File: src/rtl/q_8_42_ones_sched.sv
// Round-robin scheduler sharing one count-ones engine between N_REQ clients.
// Grants in IDLE, launches the engine, tracks its rdy handshake and returns the count.
module q_8_42_ones_sched #(
  parameter int N_REQ  = 4,
  parameter int DATA_W = 8,
  parameter int CNT_W  = $clog2(DATA_W + 1)
) (
  input  logic                    clk,
  input  logic                    rst_b,
  input  logic [N_REQ-1:0]        req,
  input  logic [N_REQ*DATA_W-1:0] req_data,
  output logic [N_REQ-1:0]        ack,
  output logic [N_REQ-1:0]        done,
  output logic [CNT_W-1:0]        result,
  output logic                    busy,
  output logic                    cu_start,
  output logic [DATA_W-1:0]       cu_data,
  input  logic                    cu_rdy,
  input  logic [CNT_W-1:0]        cu_count,
  output logic                    proto_err
);

  localparam int ID_W = (N_REQ > 1) ? $clog2(N_REQ) : 1;

  typedef enum logic [2:0] {
    S_IDLE    = 3'd0,
    S_START   = 3'd1,
    S_WAIT_LO = 3'd2,
    S_WAIT_HI = 3'd3,
    S_DONE    = 3'd4
  } state_e;

  state_e            state_q, state_d;
  logic [ID_W-1:0]   rr_ptr_q, rr_ptr_d;
  logic [ID_W-1:0]   grant_q, grant_d;
  logic [DATA_W-1:0] cu_data_q, cu_data_d;
  logic [CNT_W-1:0]  result_q, result_d;
  logic              perr_q, perr_d;
  logic              run_q;

  logic              arb_found;
  logic [ID_W-1:0]   arb_id;
  logic              grant_ok;

  // First requester at or after rr_ptr, wrapping modulo N_REQ.
  always_comb begin
    int idx;
    arb_found = 1'b0;
    arb_id    = '0;
    for (int i = 0; i < N_REQ; i++) begin
      idx = int'(rr_ptr_q) + i;
      if (idx >= N_REQ) begin
        idx = idx - N_REQ;
      end else begin
        idx = idx;
      end
      if (!arb_found && req[idx]) begin
        arb_found = 1'b1;
        arb_id    = ID_W'(idx);
      end else begin
        arb_found = arb_found;
      end
    end
  end

  // run_q keeps the grant path quiet while reset is asserted and for one cycle after.
  assign grant_ok = (state_q == S_IDLE) && run_q && cu_rdy && arb_found;

  // Next-state and handshake outputs.
  always_comb begin
    state_d   = state_q;
    rr_ptr_d  = rr_ptr_q;
    grant_d   = grant_q;
    cu_data_d = cu_data_q;
    result_d  = result_q;
    perr_d    = perr_q;
    ack       = '0;
    done      = '0;
    cu_start  = 1'b0;
    busy      = 1'b1;
    case (state_q)
      S_IDLE: begin
        if (grant_ok) begin
          ack[arb_id] = 1'b1;
          grant_d     = arb_id;
          cu_data_d   = req_data[arb_id*DATA_W +: DATA_W];
          state_d     = S_START;
        end else begin
          busy = 1'b0;
        end
      end
      S_START: begin
        cu_start = 1'b1;
        state_d  = S_WAIT_LO;
      end
      S_WAIT_LO: begin
        if (cu_rdy) begin
          perr_d = 1'b1;
        end else begin
          perr_d = perr_q;
        end
        state_d = S_WAIT_HI;
      end
      S_WAIT_HI: begin
        if (cu_rdy) begin
          result_d = cu_count;
          state_d  = S_DONE;
        end else begin
          state_d = S_WAIT_HI;
        end
      end
      S_DONE: begin
        done[grant_q] = 1'b1;
        if (grant_q == ID_W'(N_REQ - 1)) begin
          rr_ptr_d = '0;
        end else begin
          rr_ptr_d = grant_q + 1'b1;
        end
        state_d = S_IDLE;
      end
      default: begin
        busy    = 1'b0;
        state_d = S_IDLE;
      end
    endcase
  end

  // State and datapath registers.
  always_ff @(posedge clk or negedge rst_b) begin
    if (!rst_b) begin
      state_q   <= S_IDLE;
      rr_ptr_q  <= '0;
      grant_q   <= '0;
      cu_data_q <= '0;
      result_q  <= '0;
      perr_q    <= 1'b0;
      run_q     <= 1'b0;
    end else begin
      state_q   <= state_d;
      rr_ptr_q  <= rr_ptr_d;
      grant_q   <= grant_d;
      cu_data_q <= cu_data_d;
      result_q  <= result_d;
      perr_q    <= perr_d;
      run_q     <= 1'b1;
    end
  end

  assign cu_data   = cu_data_q;
  assign result    = result_q;
  assign proto_err = perr_q;

endmodule

File: config.mk
export PLATFORM = ihp-sg13g2
export DESIGN_NAME = q_8_42_ones_sched
export DESIGN_NICKNAME = d
export VERILOG_FILES = /design/src/rtl/q_8_42_ones_sched.sv
export SDC_FILE = /design/constraint.sdc
export NUM_CORES = 1
export LEC_CHECK = 0
export BUFFER_PORTS_ARGS = -buffer_cell sg13g2_buf_2
export CORE_MARGIN = 20
export CORE_UTILIZATION = 44
export CTS_CLUSTER_DIAMETER = 150
export DETAILED_ROUTE_END_ITERATION = 12
export HOLD_SLACK_MARGIN = 0.15
export PLACE_DENSITY = 0.78
export SYNTH_ARGS = -nofsm -noshare
export SYNTH_HDL_FRONTEND = slang
export SYNTH_SLANG_ARGS = --single-unit
File: constraint.sdc
create_clock -name clk -period 1.23 [get_ports clk]
set_clock_uncertainty 0.15 [all_clocks]
set_input_delay 0.0615 -clock clk [delete_from_list [all_inputs] [get_ports clk]]
set_output_delay 0.0615 -clock clk [all_outputs]
set_load 0.02 [all_outputs]
==> impl_metrics.env <==
export IMPL_dp_cells=221
export IMPL_fin_nets=327
export IMPL_cp_arrival_ns=1.12
export IMPL_synth_commonest_cells="21 x dfrbpq_1, 17 x a221oi_1, 16 x and2_1"
export IMPL_synth_top_cell_area_share_pct=43.85
export IMPL_yosysMostFrequentCell="dfrbpq_1"
export IMPL_insertedDiodeCount=0
export IMPL_coreArea_mm2=0.004932
export IMPL_cap_viol_max_count=0
export IMPL_max_freq_mhz=749.6
export IMPL_netSwitchingFraction_pct=31.42
export IMPL_finalSetupTns_ns=-0.8506
export IMPL_synthesis_area_mm2=0.002346
export IMPL_hold_class="in2reg"
export IMPL_regArea_mm2=0.001036
export IMPL_rows=18
export IMPL_finalWeightedCongestion=0.6129
export IMPL_detail_route_iter0_violations=156
export IMPL_cts_made_buffers=5
export IMPL_drt_total_wl_mm=8.375
export IMPL_critPathRequiredTime_ns=1.02
export IMPL_taps=0
export IMPL_synth_top_flop_cell="dfrbpq_1"
export IMPL_critPathKind="reg2out"
export IMPL_synth_seq_area_share_pct=43.85
export IMPL_synth_simple_area_share_pct=29.39
export IMPL_die_x_um=113.0
export IMPL_antenna_found_initial=0
export IMPL_insertion_delay_ns=0.20
export IMPL_synthTopCellsByArea="dfrbpq_1 44%, a221oi_1 11%, and2_1 6.2%"
export IMPL_p_int_mw=2.284
export IMPL_layout_drive_gt1_share_pct=40.70
export IMPL_grt_max_degree=9
export IMPL_power_density_mw_per_mm2=806.3
export IMPL_outcome="finished with violations"
export IMPL_clk_pin_slew_worst_paths_ns=0.05
export IMPL_cts_sinks=21
export IMPL_vias=1670
export IMPL_grt_first_pass_wirelength_mm=12.46
export IMPL_synth_seq_cells=21
export IMPL_tightest_slew_ns=0.2764
export IMPL_nFillCells=183
export IMPL_instances_no_fill=285
export IMPL_syn_inst=141
export IMPL_drv_fanout=0
export IMPL_firstDrtPassIters=4
export IMPL_yosysWarningCount=1
export IMPL_period_minus_slack_ns=1.334
export IMPL_yosysUniqueCellTypes=32
export IMPL_syn2layout_area_growth_pct=76.02
export IMPL_holdPathStages=5
export IMPL_dp_final_hpwl_mm=5.179
export IMPL_drc=0
export IMPL_initial_utilization_pct=47.57
export IMPL_setup_violations=14
export IMPL_pwr_share_clk_pct=9.7
export IMPL_ff2ff_path_depth=7
export IMPL_violations="negative setup slack"
export IMPL_critPathLaunch="rr_ptr_q[1]$_DFFE_PN0P_"
export IMPL_worstReg2RegEnd="cu_data[5]$_DFFE_PN0P_"
export IMPL_synth_xor_area_share_pct=1.237
export IMPL_period_share_pct=108.5
export IMPL_dieArea_mm2=0.01277
export IMPL_synth_comb_area_leader="simple AND/OR/NAND/NOR gates"
export IMPL_synth_net_count=184
export IMPL_comb_power_share_pct=46.0
export IMPL_p_leak_nw=95.09
export IMPL_grt_usage_pct=9.162
export IMPL_grt_pass1_vias=1701
export IMPL_fin_ws_ns=-0.1041
export IMPL_ff2ff_setup_slack_ns=-0.10
export IMPL_vdd_drop_max_uv=7169
export IMPL_htreeDepth=2
export IMPL_avgViaCountPerCell=5.860
export IMPL_io_buffers=65
export IMPL_holdWs_ns=0.1692
export IMPL_whs_endpoint="grant_q[0]$_DFFE_PN0P_"
export IMPL_seq_power_share_pct=44.3
export IMPL_synth_area_leader_cell="dfrbpq_1"
export IMPL_rsz0062_at_grt="true"
export IMPL_cts_root_buf="buf_4"
export IMPL_cp_end_kind="output pin"
export IMPL_multi_input_area_mm2=0.001216
export IMPL_die_h_um=113.0
export IMPL_p_sw_mw=1.046
export IMPL_ioPinCount=66
export IMPL_muxShareOfSynthArea_pct=3.094
export IMPL_synth_compound_area_share_pct=15.70
export IMPL_grt_overflow_total=0
export IMPL_clk_path_buf_depth=2
export IMPL_cts_tree="done"
export IMPL_wl_per_cell_um=29.39
export IMPL_min_from="req[1]"
export IMPL_hold_viol=0
export IMPL_r2r_start="rr_ptr_q[1]$_DFFE_PN0P_"
export IMPL_maxSlewHeadroom_pct=88.98
export IMPL_drtAntennaViolNets=0
export IMPL_report_final_slew_viol_count=0
export IMPL_avgSynthCellArea_um2=16.64
export IMPL_cp_max_fo=4
export IMPL_cp_start_kind="register"
## flip-flops by register name (all words and copies together) (netlist names)
| register | count |
|---|---|
| cu_data | 8 |
| result | 4 |
| state_q | 3 |
| grant_q | 2 |
| rr_ptr_q | 2 |
| proto_err | 1 |
| run_q | 1 |
## worst max-delay path, cell delays in order, from the launching register on
cell      delay [ns]
dfrbpq_2        0.21
nand2_2         0.06
a221oi_1        0.13
buf_2           0.13
buf_8           0.08
nand2b_1        0.09
and3_1          0.15
buf_8           0.09
## power by group through the flow
stage	combinational (mW)	sequential [mW]	clock (mW)
2_1_floorplan	0.588	1.56	0
3_3_place_gp	1.09	1.45	0
3_5_place_dp	1.13	1.46	0
4_1_cts	1.34	1.45	0.328
5_1_grt	1.63	1.49	0.351
6_report	1.53	1.47	0.324
## kinds of logic after synthesis
kind of cell | count (synthesis)
AND/OR/NAND/NOR | 68
other | 1
AO/OA/AOI/OAI | 29
multiplexers | 4
buffers and inverters | 16
XOR/XNOR | 2
flip-flops | 21
## layer usage
metal   vias to the layer above  GRT usage [%]  wire length (um)
Metal5                        -              0                 0
Metal4                        0         0.1917               365
Metal2                      794          24.96              4604
Metal3                       67          13.07              3405
Metal1                      809              -                 -
## repair_timing
item,CTS,global route
hold endpoints to repair,21,0
hold buffers,41,0
setup buffers,7,8
resized for setup,15,17
endpoints found under the setup margin,11,18
pin swaps,18,4
## cell usage in the layout (no fill, tap or decap)
cell type | Yosys | layout
nor2_2 | 2 | 3
nor3_2 | 8 | 13
dlygate4sd3_1 | 0 | 41
xor2_1 | 1 | 1
a21oi_2 | 1 | 2
a21oi_1 | 3 | 2
nor2b_2 | 1 | 1
and3_1 | 4 | 4
dfrbpq_1 | 21 | 17
nor3_1 | 8 | 3
tiehi | 1 | 1
nand3b_1 | 1 | 1
buf_1 | 2 | 21
dfrbpq_2 | 0 | 4
and4_1 | 1 | 1
nor2b_1 | 2 | 2
buf_2 | 4 | 72
buf_8 | 1 | 11
nand2b_1 | 4 | 4
a21o_1 | 2 | 2
mux2_1 | 4 | 4
o21ai_1 | 6 | 6
nor2_1 | 10 | 9
or2_1 | 1 | 1
nand2_1 | 6 | 3
xnor2_1 | 1 | 1
inv_1 | 6 | 9
a221oi_1 | 17 | 17
nand2_2 | 1 | 4
or3_1 | 1 | 1
and2_1 | 16 | 16
or4_1 | 1 | 1
buf_4 | 3 | 6
nand4_1 | 1 | 1
## metrics by stage
stage	instance area (um^2)	setup WS, ns	utilization [%]	total power [mW]
global route	4130	-0.1621	83.74	3.478
detailed placement	3052	-0.003387	61.88	2.590
floorplan	2346	0.05054	-	2.150
CTS	3954	-0.08130	80.17	3.115
finish	4130	-0.1041	83.74	3.330
global placement	3052	0.04788	61.88	2.540
## cell type report
type / count / area share [%]
repair buffers: 146 / 42.36
multi-input cells: 103 / 29.44
flip-flops and latches: 21 / 25.09
clock buffers: 5 / 1.757
inverters: 6 / 0.7909
clock inverters: 3 / 0.3954
tie cells: 1 / 0.1757
## how the worst max path moves through the flow
stage                                  end  slack, ns  cells after the start
finish                              ack[0]      -0.10                      7
detailed placement  cu_data[6]$_DFFE_PN0P_     -0.003                      6
global placement    cu_data[1]$_DFFE_PN0P_       0.05                      6
CTS                                 ack[0]      -0.08                      6
floorplan           cu_data[0]$_DFFE_PN0P_       0.05                      7
global route                        ack[0]      -0.16                      7
Note: power is estimated with default switching activity, not from simulation.
